## config.mk

```make
export PLATFORM = asap7
export DESIGN_NAME = rcb_arb_flat
export DESIGN_NICKNAME = d
export VERILOG_FILES = /design/src/rtl/rcb_arb_if.sv /design/src/rtl/rcb_arb.sv /design/src/flat_wrapper.sv
export SDC_FILE = /design/constraint.sdc
export NUM_CORES = 1
export LEC_CHECK = 0
export BUFFER_PORTS_ARGS = -buffer_cell BUFx3_ASAP7_75t_R
export CORE_AREA = 2.5 2.5 12.9 13.1
export CORNER = TC
export DETAILED_ROUTE_END_ITERATION = 10
export DIE_AREA = 0 0 15.4 15.6
export PLACE_DENSITY = 0.92
export SYNTH_ARGS = -nofsm -noshare
export SYNTH_HDL_FRONTEND = slang
export SYNTH_SLANG_ARGS = --single-unit
```

## constraint.sdc

```tcl
# times in ps, capacitances in fF
create_clock -name clk -period 375 [get_ports clk]
set_clock_uncertainty 15 [all_clocks]
set_input_delay 37.5 -clock clk [delete_from_list [all_inputs] [get_ports clk]]
set_output_delay 37.5 -clock clk [all_outputs]
set_load 5 [all_outputs]
```

## src/rtl/rcb_arb_if.sv

```systemverilog
// rcb_arb_if: lookup-read, host-write, RAM and status signals of one RCB arbiter.
interface rcb_arb_if #(
   parameter int ADDR_WIDTH = 10,
   parameter int DATA_WIDTH = 64,
   parameter int BE_WIDTH   = DATA_WIDTH / 8,
   parameter int TAG_WIDTH  = 4
);
   logic                  rd_req;
   logic [ADDR_WIDTH-1:0] rd_addr;
   logic [TAG_WIDTH-1:0]  rd_tag;
   logic                  rd_ready;
   logic                  rd_valid;
   logic [DATA_WIDTH-1:0] rd_data;
   logic [TAG_WIDTH-1:0]  rd_tag_out;
   logic                  hpb_wr_req;
   logic [ADDR_WIDTH-1:0] hpb_wr_addr;
   logic [DATA_WIDTH-1:0] hpb_wr_data;
   logic [BE_WIDTH-1:0]   hpb_wr_byte_en;
   logic                  rcb_wr_done;
   logic                  ram_en;
   logic                  ram_we;
   logic [ADDR_WIDTH-1:0] ram_addr;
   logic [DATA_WIDTH-1:0] ram_wdata;
   logic [BE_WIDTH-1:0]   ram_be;
   logic [DATA_WIDTH-1:0] ram_rdata;
   logic [15:0]           stat_rd_stall;

   modport slave (
      input  rd_req, rd_addr, rd_tag, hpb_wr_req, hpb_wr_addr, hpb_wr_data, hpb_wr_byte_en, ram_rdata,
      output rd_ready, rd_valid, rd_data, rd_tag_out, rcb_wr_done,
             ram_en, ram_we, ram_addr, ram_wdata, ram_be, stat_rd_stall
   );
   modport master (
      output rd_req, rd_addr, rd_tag, hpb_wr_req, hpb_wr_addr, hpb_wr_data, hpb_wr_byte_en, ram_rdata,
      input  rd_ready, rd_valid, rd_data, rd_tag_out, rcb_wr_done,
             ram_en, ram_we, ram_addr, ram_wdata, ram_be, stat_rd_stall
   );
endinterface

```

## src/rtl/rcb_arb.sv

```systemverilog
// rcb_arb: shares one single-port RAM between lookup reads and host writes;
// reads win until a pending write has been blocked WR_STARVE_LIMIT cycles.
module rcb_arb #(
   parameter int ADDR_WIDTH      = 10,
   parameter int DATA_WIDTH      = 64,
   parameter int BE_WIDTH        = DATA_WIDTH / 8,
   parameter int TAG_WIDTH       = 4,
   parameter int RD_LATENCY      = 2,
   parameter int WR_STARVE_LIMIT = 8
) (
   input logic      clk,
   input logic      reset_n,
   rcb_arb_if.slave bus
);
   typedef enum logic [1:0] {W_IDLE, W_PEND, W_DONE, W_REARM} wr_state_t;

   wr_state_t             r_state, w_next;
   logic [7:0]            r_starve;
   logic [RD_LATENCY-1:0] r_vld;
   logic [TAG_WIDTH-1:0]  r_tag [RD_LATENCY];
   logic [15:0]           r_stall;
   logic                  w_lim, w_grant, w_rd_acc;

   assign w_lim    = r_state == W_PEND && r_starve == 8'(WR_STARVE_LIMIT);
   assign w_grant  = r_state == W_PEND && (!bus.rd_req || w_lim);
   assign w_rd_acc = bus.rd_req && !w_lim;

   always_comb begin
      w_next        = r_state;
      bus.ram_en    = w_rd_acc || w_grant;
      bus.ram_we    = w_grant;
      bus.ram_addr  = w_grant ? bus.hpb_wr_addr : w_rd_acc ? bus.rd_addr : {ADDR_WIDTH{1'b0}};
      bus.ram_wdata = w_grant ? bus.hpb_wr_data : {DATA_WIDTH{1'b0}};
      bus.ram_be    = w_grant ? bus.hpb_wr_byte_en : {BE_WIDTH{1'b0}};
      case (r_state)
         W_IDLE:  w_next = bus.hpb_wr_req ? W_PEND : W_IDLE;
         W_PEND:  w_next = w_grant ? W_DONE : W_PEND;
         W_DONE:  w_next = W_REARM;
         default: w_next = bus.hpb_wr_req ? W_REARM : W_IDLE;
      endcase
   end

   always_ff @(posedge clk) begin
      if (!reset_n) begin
         r_state  <= W_IDLE;
         r_starve <= 8'd0;
         r_vld    <= '0;
         r_stall  <= 16'd0;
      end else begin
         r_state  <= w_next;
         r_starve <= (r_state == W_PEND && bus.rd_req && !w_grant) ? r_starve + 8'd1 : 8'd0;
         r_vld    <= RD_LATENCY'({r_vld, w_rd_acc});
         if (bus.rd_req && w_lim && r_stall != 16'hFFFF) r_stall <= r_stall + 16'd1;
      end
   end

   // Tags ride alongside the valid pipe; they are masked at the output so need no reset.
   always_ff @(posedge clk) begin
      r_tag[0] <= bus.rd_tag;
      for (int i = 1; i < RD_LATENCY; i++) r_tag[i] <= r_tag[i-1];
   end

   assign bus.rd_ready      = !w_lim;
   assign bus.rd_valid      = r_vld[RD_LATENCY-1];
   assign bus.rd_data       = bus.rd_valid ? bus.ram_rdata : {DATA_WIDTH{1'b0}};
   assign bus.rd_tag_out    = bus.rd_valid ? r_tag[RD_LATENCY-1] : {TAG_WIDTH{1'b0}};
   assign bus.rcb_wr_done   = r_state == W_DONE;
   assign bus.stat_rd_stall = r_stall;
endmodule

```

## src/flat_wrapper.sv

```systemverilog
// flat-port wrapper written by rule: the top's interface ports become plain ports
module rcb_arb_flat 
#(
   parameter int ADDR_WIDTH      = 10,
   parameter int DATA_WIDTH      = 64,
   parameter int BE_WIDTH        = DATA_WIDTH / 8,
   parameter int TAG_WIDTH       = 4,
   parameter int RD_LATENCY      = 2,
   parameter int WR_STARVE_LIMIT = 8
)
  (clk, reset_n, bus_rd_req, bus_rd_addr, bus_rd_tag, bus_hpb_wr_req, bus_hpb_wr_addr, bus_hpb_wr_data, bus_hpb_wr_byte_en, bus_ram_rdata, bus_rd_ready, bus_rd_valid, bus_rd_data, bus_rd_tag_out, bus_rcb_wr_done, bus_ram_en, bus_ram_we, bus_ram_addr, bus_ram_wdata, bus_ram_be, bus_stat_rd_stall);
  rcb_arb_if #(.ADDR_WIDTH(ADDR_WIDTH), .DATA_WIDTH(DATA_WIDTH), .BE_WIDTH(BE_WIDTH), .TAG_WIDTH(TAG_WIDTH)) bus_i ();
  input logic clk;
  input logic reset_n;
  input wire logic [$bits(bus_i.rd_req)-1:0] bus_rd_req;
  input wire logic [$bits(bus_i.rd_addr)-1:0] bus_rd_addr;
  input wire logic [$bits(bus_i.rd_tag)-1:0] bus_rd_tag;
  input wire logic [$bits(bus_i.hpb_wr_req)-1:0] bus_hpb_wr_req;
  input wire logic [$bits(bus_i.hpb_wr_addr)-1:0] bus_hpb_wr_addr;
  input wire logic [$bits(bus_i.hpb_wr_data)-1:0] bus_hpb_wr_data;
  input wire logic [$bits(bus_i.hpb_wr_byte_en)-1:0] bus_hpb_wr_byte_en;
  input wire logic [$bits(bus_i.ram_rdata)-1:0] bus_ram_rdata;
  output wire logic [$bits(bus_i.rd_ready)-1:0] bus_rd_ready;
  output wire logic [$bits(bus_i.rd_valid)-1:0] bus_rd_valid;
  output wire logic [$bits(bus_i.rd_data)-1:0] bus_rd_data;
  output wire logic [$bits(bus_i.rd_tag_out)-1:0] bus_rd_tag_out;
  output wire logic [$bits(bus_i.rcb_wr_done)-1:0] bus_rcb_wr_done;
  output wire logic [$bits(bus_i.ram_en)-1:0] bus_ram_en;
  output wire logic [$bits(bus_i.ram_we)-1:0] bus_ram_we;
  output wire logic [$bits(bus_i.ram_addr)-1:0] bus_ram_addr;
  output wire logic [$bits(bus_i.ram_wdata)-1:0] bus_ram_wdata;
  output wire logic [$bits(bus_i.ram_be)-1:0] bus_ram_be;
  output wire logic [$bits(bus_i.stat_rd_stall)-1:0] bus_stat_rd_stall;
  assign bus_i.rd_req = bus_rd_req;
  assign bus_i.rd_addr = bus_rd_addr;
  assign bus_i.rd_tag = bus_rd_tag;
  assign bus_i.hpb_wr_req = bus_hpb_wr_req;
  assign bus_i.hpb_wr_addr = bus_hpb_wr_addr;
  assign bus_i.hpb_wr_data = bus_hpb_wr_data;
  assign bus_i.hpb_wr_byte_en = bus_hpb_wr_byte_en;
  assign bus_i.ram_rdata = bus_ram_rdata;
  assign bus_rd_ready = bus_i.rd_ready;
  assign bus_rd_valid = bus_i.rd_valid;
  assign bus_rd_data = bus_i.rd_data;
  assign bus_rd_tag_out = bus_i.rd_tag_out;
  assign bus_rcb_wr_done = bus_i.rcb_wr_done;
  assign bus_ram_en = bus_i.ram_en;
  assign bus_ram_we = bus_i.ram_we;
  assign bus_ram_addr = bus_i.ram_addr;
  assign bus_ram_wdata = bus_i.ram_wdata;
  assign bus_ram_be = bus_i.ram_be;
  assign bus_stat_rd_stall = bus_i.stat_rd_stall;
  rcb_arb #(.ADDR_WIDTH(ADDR_WIDTH), .DATA_WIDTH(DATA_WIDTH), .BE_WIDTH(BE_WIDTH), .TAG_WIDTH(TAG_WIDTH), .RD_LATENCY(RD_LATENCY), .WR_STARVE_LIMIT(WR_STARVE_LIMIT)) u_core (.clk(clk), .reset_n(reset_n), .bus(bus_i));
endmodule
```

==> impl_results.md, run 1 <==
- Setup TNS: 0 ps
- Diodes inserted: 0
- Max VDD drop: 2.20 mV
- IO Pins: around 340
- GR Util M3: 0.167
- Fillers: approximately 540
- PnR worst setup slack: about 1.6 ps
- Cell Chain, Critical Path: AND4x1, AND3x2, AO21x2, BUFx16f, AND3x1, AO21x1, BUFx3
- Area of the mapped netlist: about 40 um2
- Nets@finish: 867
- CP required: 323 ps
- Min-delay src: bus_hpb_wr_req
- Cells after Synth: between 300 and 400
- GRT Total Usage: 0.107
- Largest cells by area after synthesis: DFFHQNx1 (27%), AND3x1 (22%), AND2x2 (16%), BUFx2 (5.2%), AO21x1 (4.9%)
- Die Width: ~15 um
- Crit path capture type: output port
- Slew Limit Headroom: 0.600
- Area leader, netlist: DFFHQNx1
- Sum of buffers and inverters on the critical path: 2
- Final Hold Violating Endpoints: 0
- CTS tree: done
- Tcrit/Tclk final: 0.996
- Setup slack, reg-to-reg: 52 ps
- Main synth FF type: DFFHQNx1
- Worst Setup SP: u_core.r_starve[6]
- First-pass GRT wire length: between 3000 and 4000 um
- Share of cells above drive strength 1: 0.661
- Crit path DAT: roughly 320 ps
- GR Layer Usage M2: 0.159
- Latest clock arrival within the worst-skew pair: ~54 ps
- Post-Route WL: roughly 2300 um
- Worst slew pin tran: roughly 130 ps
- Yosys reg bits: 36
- Gpl congestion: around 0.67
- DR vias: between 4k and 5k
- Min cycle time layout: between 300 and 400 ps
- Slew Limit Fails: 0
- Root Buffer: BUFx2
- Final setup violation count: 0
- GRT overflow: 0
- DR iter-0 viols: approximately 200
- Final HPWL DP: around 2000 um
- XOR/XNOR share of the synthesized area: 0.00817
- Final instance area: between 70 and 80 um2
- Pre-CTS WS: around 40 ps
- Hold_ws: 5.43 ps
- Core region area: 106 um2
- CTS clock-pin slew for the worst setup and hold paths: 36 ps
- Reg2Reg Capture Point: u_core.bus.stat_rd_stall[8]
- CP max stage delay: approximately 67 ps
- CP Launch Type: flop
- Net Count, Synth: approximately 530
- Async SR Flop Fraction: 0
- Share of the synthesized area in the top cell type: 0.267
- Routed Antenna Nets: 0
- Post-route DRC: 0
- CP Class: flop to output port
- I/O Buffers: between 300 and 400
- Final Core Density: 0.680
- Min-delay worst type: input pin to flop
- R2R depth: 5
- Complex-gate fraction of the synthesized area: 0.107
- Hold depth: 4
- Ys Warns: 1
- Clock Sinks: 36
- H-tree levels: 2
- Lkg Pwr: about 87 nW
- Starting density of the core: 0.371
- Area after DPL: 68.9 um2
- CP max FO: 42
- Vias in the first global route: between 4k and 5k
- CP top delay family: simple AND/OR/NAND/NOR gates
- PwrDens: slightly below 5000 nW/um2
- Total power: approximately 0.35 mW
- Max-Cap Viols: 0
- Largest net degree at the start of global routing: 66
- M4 Use GR: 0.170
- Register area share after synthesis: 0.267
- CTS Buf Count: 5
- Router iterations before antenna repair: 4
- Post-Syn Area per Cell: approximately 0.11 um2
- Hold endpoint: u_core.r_state[0]
- DIE HEIGHT: between 15 and 20 um
- Via/cell ratio: slightly above 6
- Final non-filler cell total: approximately 800
- Area Overhead vs Synth: 83.5%
- Drt wl/cell: 2.89 um
- Top Usage Layer GRT: M4
- Main combinational cell family by area after synthesis: simple AND/OR/NAND/NOR gates
- Worst r2r src: u_core.bus.stat_rd_stall[12]
- Register area: about 10 um2
- Unrepaired setup endpoints after global routing: yes
- Clock Path Buffers: 2
- # rows: 38
- Multi-input gate area: between 20 and 30 um2
- CP max stage cell: DFFHQNx1
- DIE AREA: roughly 240 um2
- Post-synthesis adder-cell area fraction: 0
- Placed cells: 750
- Unique masters post-synth: 29
- Peak Freq: between 2 and 3 GHz
- Status: complete, no violations
- Simple-Gate Fraction of Synth Area: 0.523
-- kinds of logic (layout without fill, tap and decap cells) --
group                  after synthesis  in the layout
AND/OR/NAND/NOR                    227            227
buffers and inverters               60            398
AO/OA/AOI/OAI                       40             41
flip-flops                          36             36
XOR/XNOR                             2              2
-- synth_stat cells (2+ instances only) --
master,number
NAND2x1,8
OA21x2,4
AND3x1,98
OR5x1,2
AND3x2,3
AO31x2,2
NOR2x1,10
INVx2,2
OAI21x1,3
AND5x1,3
XOR2x2,2
BUFx2,28
OR2x2,3
AO21x1,22
OR4x1,5
INVx1,27
AND2x2,73
DFFHQNx1,36
AOI21x1,8
OR3x1,10
AND4x1,8
-- routing by layer --
layer  routed length, um  share of wire  vias to the layer above
M4                   655           0.29                      110
M5                   184          0.082                        2
M7                     0              0                        -
M3                   802           0.36                      500
M2                   610           0.27                     2327
M1                     -              -                     1914
M6                     3         0.0013                        0
-- worst min-delay path, cell delays in order --
cell	delay (ps)
BUFx3	14
AO21x1	20
OAI21x1	12
NOR2x1	9
-- registers in the layout (all words and copies together) (netlist names) --
signal	count
u_core.bus.stat_rd_stall	16
u_core.r_starve	8
u_core.r_tag	8
u_core.r_state	2
u_core.r_vld	2
-- worst max-delay path by stage --
stage | to | depth (start not counted)
finish | bus_ram_addr[0] | 7
global route | bus_ram_addr[0] | 7
CTS | bus_ram_addr[4] | 6
detailed placement | bus_ram_addr[0] | 6
global placement | bus_ram_addr[0] | 7
floorplan | bus_ram_be[0] | 6
-- final cells by class --
type / instances / area share
Timing Repair Buffer: 361 / 0.440
Clock buffer: 7 / 0.0140
Sequential cell: 36 / 0.146
Clock inverter: 1 / 0.00101
Inverter: 29 / 0.0180
Multi-Input combinational cell: 270 / 0.350
Tap cell: 76 / 0.0308
-- power breakdown --
group          switching (mW)  leakage (nW)  internal [mW]
logic                  0.0720          77.5         0.0747
clock network          0.0398          1.44         0.0521
registers             0.00126          7.99          0.114
total                   0.113          87.0          0.241
-- cells in the final DEF (no fill, tap or decap), drive strengths merged, types with 3 or more instances in the layout --
master	Yosys	routed
AND2	73	73
AND4	9	9
BUF	31	368
NOR2	10	10
OR3	10	10
OAI21	3	3
OR2	3	3
AND5	3	3
AOI21	8	9
AO21	22	22
NAND2	8	8
OR5	3	3
OA21	4	4
AND3	101	101
OR4	6	6
DFFHQN	36	36
INV	29	30
-- what timing repair did --
item,CTS,global route
hold buffers,13,0
setup buffers,2,5
gates cloned,1,1
setup endpoints to repair,83,51
pin swaps,0,2
resized for setup,5,0
hold endpoints to repair,16,0
(Power assumes the default switching activity.)
==> run 2, diff against run 1 <==
--- a/config.mk
+++ b/config.mk
@@ -11,6 +11,7 @@
 export DETAILED_ROUTE_END_ITERATION = 10
 export DIE_AREA = 0 0 15.4 15.6
 export PLACE_DENSITY = 0.92
+export REMOVE_ABC_BUFFERS = 1
 export SYNTH_ARGS = -nofsm -noshare
 export SYNTH_HDL_FRONTEND = slang
 export SYNTH_SLANG_ARGS = --single-unit
==> impl_results.md, run 2 (same netlist as run 1, synthesis figures left out) <==
- First-pass GRT wire length: 3070 um
- PwrDens: about 4500 nW/um2
- Die Width: ~15 um
- Share of cells above drive strength 1: 0.661
- Status: complete, no violations
- Core region area: around 110 um2
- Commonest cells after routing, fill and taps aside: BUFx3 (346), AND3x1 (98), AND2x2 (73)
- CTS clock-pin slew for the worst setup and hold paths: 31 ps
- Unrepaired setup endpoints after global routing: yes
- Post-Route WL: 2250 um
- Starting density of the core: 0.371
- Root Buffer: BUFx2
- Area after DPL: 69.0 um2
- DIE AREA: 240 um2
- Crit path capture type: output port
- Hold_ws: 3.06 ps
- Max-Cap Viols: 0
- Nets@finish: around 870
- Via/cell ratio: slightly above 6
- R2R depth: 5
- H-tree levels: 2
- Min cycle time layout: approximately 370 ps
- Slew Limit Fails: 0
- Setup slack, reg-to-reg: ~51 ps
- # rows: 38
- Crit path DAT: between 300 and 400 ps
- Min-delay worst type: input pin to flop
- Vias in the first global route: roughly 4.5k
- Drt wl/cell: between 2 and 3 um
- Diodes inserted: 0
- DIE HEIGHT: between 15 and 20 um
- CP required: 323 ps
- Final instance area: approximately 72 um2
- CTS tree: done
- Tcrit/Tclk final: 0.993
- Lkg Pwr: 86.9 nW
- Max reg flops: 16
- M2 WL: between 600 and 700 um
- DR vias: 4858
- Final setup violation count: 0
- Pre-CTS WS: approximately 43 ps
- Area Overhead vs Synth: 83.0%
- Routed Antenna Nets: 0
- Final Hold Violating Endpoints: 0
- GRT overflow: 0
- I/O Buffers: ~330
- Hold endpoint: u_core.r_tag[0][3]
- Largest net degree at the start of global routing: 86
- GRT Total Usage: 0.105
- DR iter-0 viols: about 230
- CP Class: flop to output port
- IO Pins: 335
- CP max FO: 33
- Worst r2r src: u_core.bus.stat_rd_stall[12]
- Router iterations before antenna repair: 4
- Latest clock arrival within the worst-skew pair: between 50 and 60 ps
- Final HPWL DP: 2010 um
- Reg2Reg Capture Point: u_core.bus.stat_rd_stall[8]
- Clock Sinks: 36
- CP Launch Type: flop
- Peak Freq: 2.69 GHz
- Worst slew pin tran: approximately 130 ps
- Most common cell after layout, fill and taps aside: BUFx3
- Cell Chain, Critical Path: AND4x1, AND3x2, AO21x2, BUFx12f, AND3x1, AO21x1, BUFx3
- CP max stage cell: DFFHQNx1
- Gpl congestion: about 0.63
- CTS Buf Count: 5
- Post-route DRC: 0
- PnR worst setup slack: 2.81 ps
- Setup TNS: 0 ps
- Min-delay src: bus_rd_tag[3]
- Max VDD drop: roughly 2.1 mV
- WL M3: about 780 um
- M4 routed wirelength: slightly below 700 um
- Total power: around 0.32 mW
- Clock Path Buffers: 2
- CP max stage delay: 63 ps
- Hold depth: 3
- Slew Limit Headroom: 0.588
==> run 2: changes by cell type in the layout (fill, tap and decap cells not counted), sizes merged <==
cell	before	now
INV	30	29
BUF	368	370
AOI21	9	8
==> run 2: layer usage <==
metal / vias to the layer above / GRT usage / share of wire
M1: 1913 / - / -
M2: 2355 / 0.164 / 0.29
M3: 513 / 0.158 / 0.35
M4: 77 / 0.174 / 0.30
M5: 0 / 0.0375 / 0.056
M6: 0 / 0 / 0
M7: - / 0 / 0
==> run 2: how the worst max path moves through the flow <==
stage                                 end               start  depth (start not counted)  slack (ps)
after global placement    bus_ram_addr[0]  u_core.r_starve[5]                          7          49
after global routing      bus_ram_addr[4]  u_core.r_starve[6]                          7          -8
after floorplan           bus_ram_addr[0]  u_core.r_starve[0]                          5        -115
final                     bus_ram_addr[4]  u_core.r_starve[6]                          7           3
after detailed placement  bus_ram_addr[7]  u_core.r_starve[1]                          6          43
after CTS                 bus_ram_addr[7]  u_core.r_starve[1]                          6         0.2
==> run 2: report_power, final <==
group          internal (mW)  switching (mW)  leakage (nW)
combinational         0.0751          0.0716          78.2
clock                 0.0273          0.0353         0.716
sequential             0.114         0.00131          7.99
total                  0.216           0.108          86.9
==> run 2: final cells by class <==
cell class | count | area (um2)
fill | 552 | 34.0
timing repair buffer | 363 | 32.1
multi-input combinational | 269 | 25.1
sequential | 36 | 10.5
tap | 76 | 2.22
inverter | 29 | 1.30
clock buffer | 7 | 0.642
==> run 2: what timing repair did <==
action                                 4_1_cts  5_1_grt
setup endpoints to repair                   50       28
endpoints found under the hold margin       10        1
setup buffers                                3        7
pin swaps                                    1        0
cloned                                       0        1
resized for setup                            1        3
hold buffers                                11        1
==> run 2: metrics by stage <==
stage | util | instances
detailed placement | 0.652 | 750
floorplan | - | 334
global route | 0.679 | 780
finish | 0.679 | 780
CTS | 0.669 | 771
global placement | 0.652 | 750
==> run 2: critical path, delay by kind of cell, from the launching register on <==
family / cells / cell delay [ps]
AND/OR/NAND/NOR: 3 / 91
flip-flops: 1 / 63
buffers and inverters: 2 / 53
AO/OA/AOI/OAI: 2 / 54
==> run 3, diff against run 2 <==
--- a/config.mk
+++ b/config.mk
@@ -5,12 +5,14 @@
 export SDC_FILE = /design/constraint.sdc
 export NUM_CORES = 1
 export LEC_CHECK = 0
+export ABC_AREA = 1
 export BUFFER_PORTS_ARGS = -buffer_cell BUFx3_ASAP7_75t_R
-export CORE_AREA = 2.5 2.5 12.9 13.1
+export CAP_MARGIN = 15
+export CORE_AREA = 2.5 2.5 13.3 13.5
 export CORNER = TC
 export DETAILED_ROUTE_END_ITERATION = 10
-export DIE_AREA = 0 0 15.4 15.6
-export PLACE_DENSITY = 0.92
+export DIE_AREA = 0 0 15.8 16
+export PLACE_DENSITY = 0.91
 export REMOVE_ABC_BUFFERS = 1
 export SYNTH_ARGS = -nofsm -noshare
 export SYNTH_HDL_FRONTEND = slang
==> impl_results.md, run 3 <==
- Final setup violation count: 0
- CTS clock-pin slew for the worst setup and hold paths: 25 ps
- Die Width: roughly 16 um
- Setup slack, reg-to-reg: between 30 and 40 ps
- Hold endpoint: u_core.bus.stat_rd_stall[9]
- Root Buffer: BUFx4
- Share of cells above drive strength 1: 0.662
- CTS Buf Count: 5
- Status: complete, no violations
- Commonest cells after routing, fill and taps aside: BUFx3 (345), AND2x2 (83), AND3x1 (82)
- Cells after Synth: ~400
- I/O Buffers: 334
- Final non-filler cell total: between 800 and 900
- Lkg Pwr: slightly above 90 nW
- DIE AREA: 253 um2
- Core region area: roughly 120 um2
- Slew Limit Headroom: 0.456
- Gpl congestion: between 0.6 and 0.7
- CP max FO: 72
- Placed cells: between 700 and 800
- Worst r2r src: u_core.bus.stat_rd_stall[0]
- Worst slew pin tran: approximately 170 ps
- Max-Cap Viols: 0
- Most frequent cells after synthesis: AND2x2 (83), AND3x1 (82), DFFHQNx1 (36)
- Area of the mapped netlist: 43.9 um2
- R2R depth: 9
- Post-Syn Area per Cell: between 0.1 and 0.15 um2
- CP Class: flop to output port
- Yosys reg bits: 36
- DR iter-0 viols: 144
- Routed Antenna Nets: 0
- Final Hold Violating Endpoints: 0
- CTS tree: done
- Vias in the first global route: 4886
- Unrepaired setup endpoints after global routing: yes
- CP required: between 300 and 400 ps
- Async SR Flop Fraction: 0
- Final HPWL DP: approximately 2100 um
- Unique masters post-synth: 26
- Largest net degree at the start of global routing: 75
- Crit path DAT: 316 ps
- Clock Path Buffers: 2
- CP Launch Type: flop
- Area Overhead vs Synth: 74.4%
- Max VDD drop: between 3 and 4 mV
- Router iterations before antenna repair: 4
- Reg2Reg Capture Point: u_core.bus.stat_rd_stall[14]
- Via/cell ratio: between 6 and 7
- Share of the synthesized area in the top cell type: 0.239
- M4 routed wirelength: roughly 740 um
- Slew Limit Fails: 0
- Setup TNS: 0 ps
- Min cycle time layout: roughly 370 ps
- Post-Route WL: between 2000 and 2500 um
- Area after DPL: ~73 um2
- Register area share after synthesis: 0.239
- H-tree levels: 2
- Tcrit/Tclk final: 0.981
- WL M3: approximately 860 um
- Diodes inserted: 0
- Total power: between 0.3 and 0.4 mW
- Main synth FF type: DFFHQNx1
- Final instance area: between 70 and 80 um2
- Drt wl/cell: between 2 and 3 um
- Ys Warns: 1
- DIE HEIGHT: between 15 and 20 um
- GRT Total Usage: 0.106
- # rows: 40
- Min-delay src: reset_n
- Nets@finish: 900
- M2 WL: between 600 and 700 um
- Post-route DRC: 0
- First-pass GRT wire length: between 3000 and 4000 um
- GRT overflow: 0
- Max reg flops: 16
- Latest clock arrival within the worst-skew pair: 57 ps
- Largest cells by area after synthesis: DFFHQNx1 (24%), AND2x2 (17%), AND3x1 (16%), NAND2x1 (6.8%), AOI21x1 (4.8%)
- IO Pins: between 300 and 400
- Crit path capture type: output port
- Most common cell after layout, fill and taps aside: BUFx3
- PwrDens: between 4000 and 5000 nW/um2
- Most common cell in the netlist: AND2x2
- Clock Sinks: 36
- Starting density of the core: 0.378
- DR vias: 4980
- Peak Freq: approximately 2.7 GHz
- Min-delay worst type: input pin to flop
- Area leader, netlist: DFFHQNx1
- Hold depth: 4
-- run 3: cell type report --
class	instances	area, um2
well taps	80	2.33
clock inverters	1	0.0729
multi-input cells	295	29.0
fillers	524	39.5
flip-flops and latches	36	10.5
clock buffers	7	1.15
repair buffers	359	31.4
inverters	39	2.04
-- run 3: through the flow --
| step | utilization | hold WS, ps | setup WS (ps) |
|---|---|---|---|
| after floorplan | - | 11.9 | -129 |
| after global placement | 0.633 | 27.0 | 48.0 |
| after detailed placement | 0.633 | 27.0 | 46.2 |
| after CTS | 0.655 | 4.71 | 1.21 |
| after global routing | 0.660 | 5.83 | -3.24 |
| final | 0.660 | 5.33 | 6.98 |
-- run 3: per-layer routing --
metal	share of wire	global-route usage	vias to the layer above
M7	0	0	-
M6	0	0	0
M5	0.044	0.0326	0
M4	0.31	0.171	70
M3	0.37	0.169	497
M2	0.27	0.162	2478
M1	-	-	1935
-- run 3: kinds of logic (layout without fill, tap and decap cells) --
kind of cell	Yosys count	in the layout	synth area share
AOI/OAI and AO/OA	37	37	0.0900
xor gates and xnor gates	10	10	0.0365
buffers and inverters	68	406	0.102
DFF	36	36	0.239
and+or+nand+nor	248	248	0.532
-- run 3: how the worst max path moves through the flow --
stage,from,end,cells after the start
after CTS,u_core.r_state[1],bus_ram_wdata[0],8
final,u_core.r_state[1],bus_ram_wdata[0],8
after global routing,u_core.r_state[1],bus_ram_addr[2],9
after floorplan,u_core.r_state[1],bus_ram_addr[0],8
after global placement,u_core.r_starve[5],bus_ram_wdata[0],7
after detailed placement,u_core.r_starve[5],bus_ram_wdata[0],7
-- run 3: report_power, final --
group | internal [mW] | total (mW) | switching (mW) | leakage (nW)
Sequential | 0.114 | 0.116 | 0.00161 | 7.99
Clock | 0.0628 | 0.105 | 0.0418 | 1.70
Combinational | 0.0750 | 0.147 | 0.0724 | 81.6
-- run 3: what timing repair did --
item,4_1_cts,5_1_grt
resized for setup,2,4
hold buffers,13,0
pin swaps,0,9
gates cloned,0,0
setup endpoints to repair,72,72
endpoints found under the hold margin,10,0
setup buffers,3,4
-- run 3: critical path, stage by stage, from the launching register on --
cell and delay, ps:
DFFHQNx1 60, INVx2 15, NOR2x2 18, AND3x4 32, AOI21x1 15, INVx3 15, BUFx16f 28, AND3x1 36
BUFx3 26
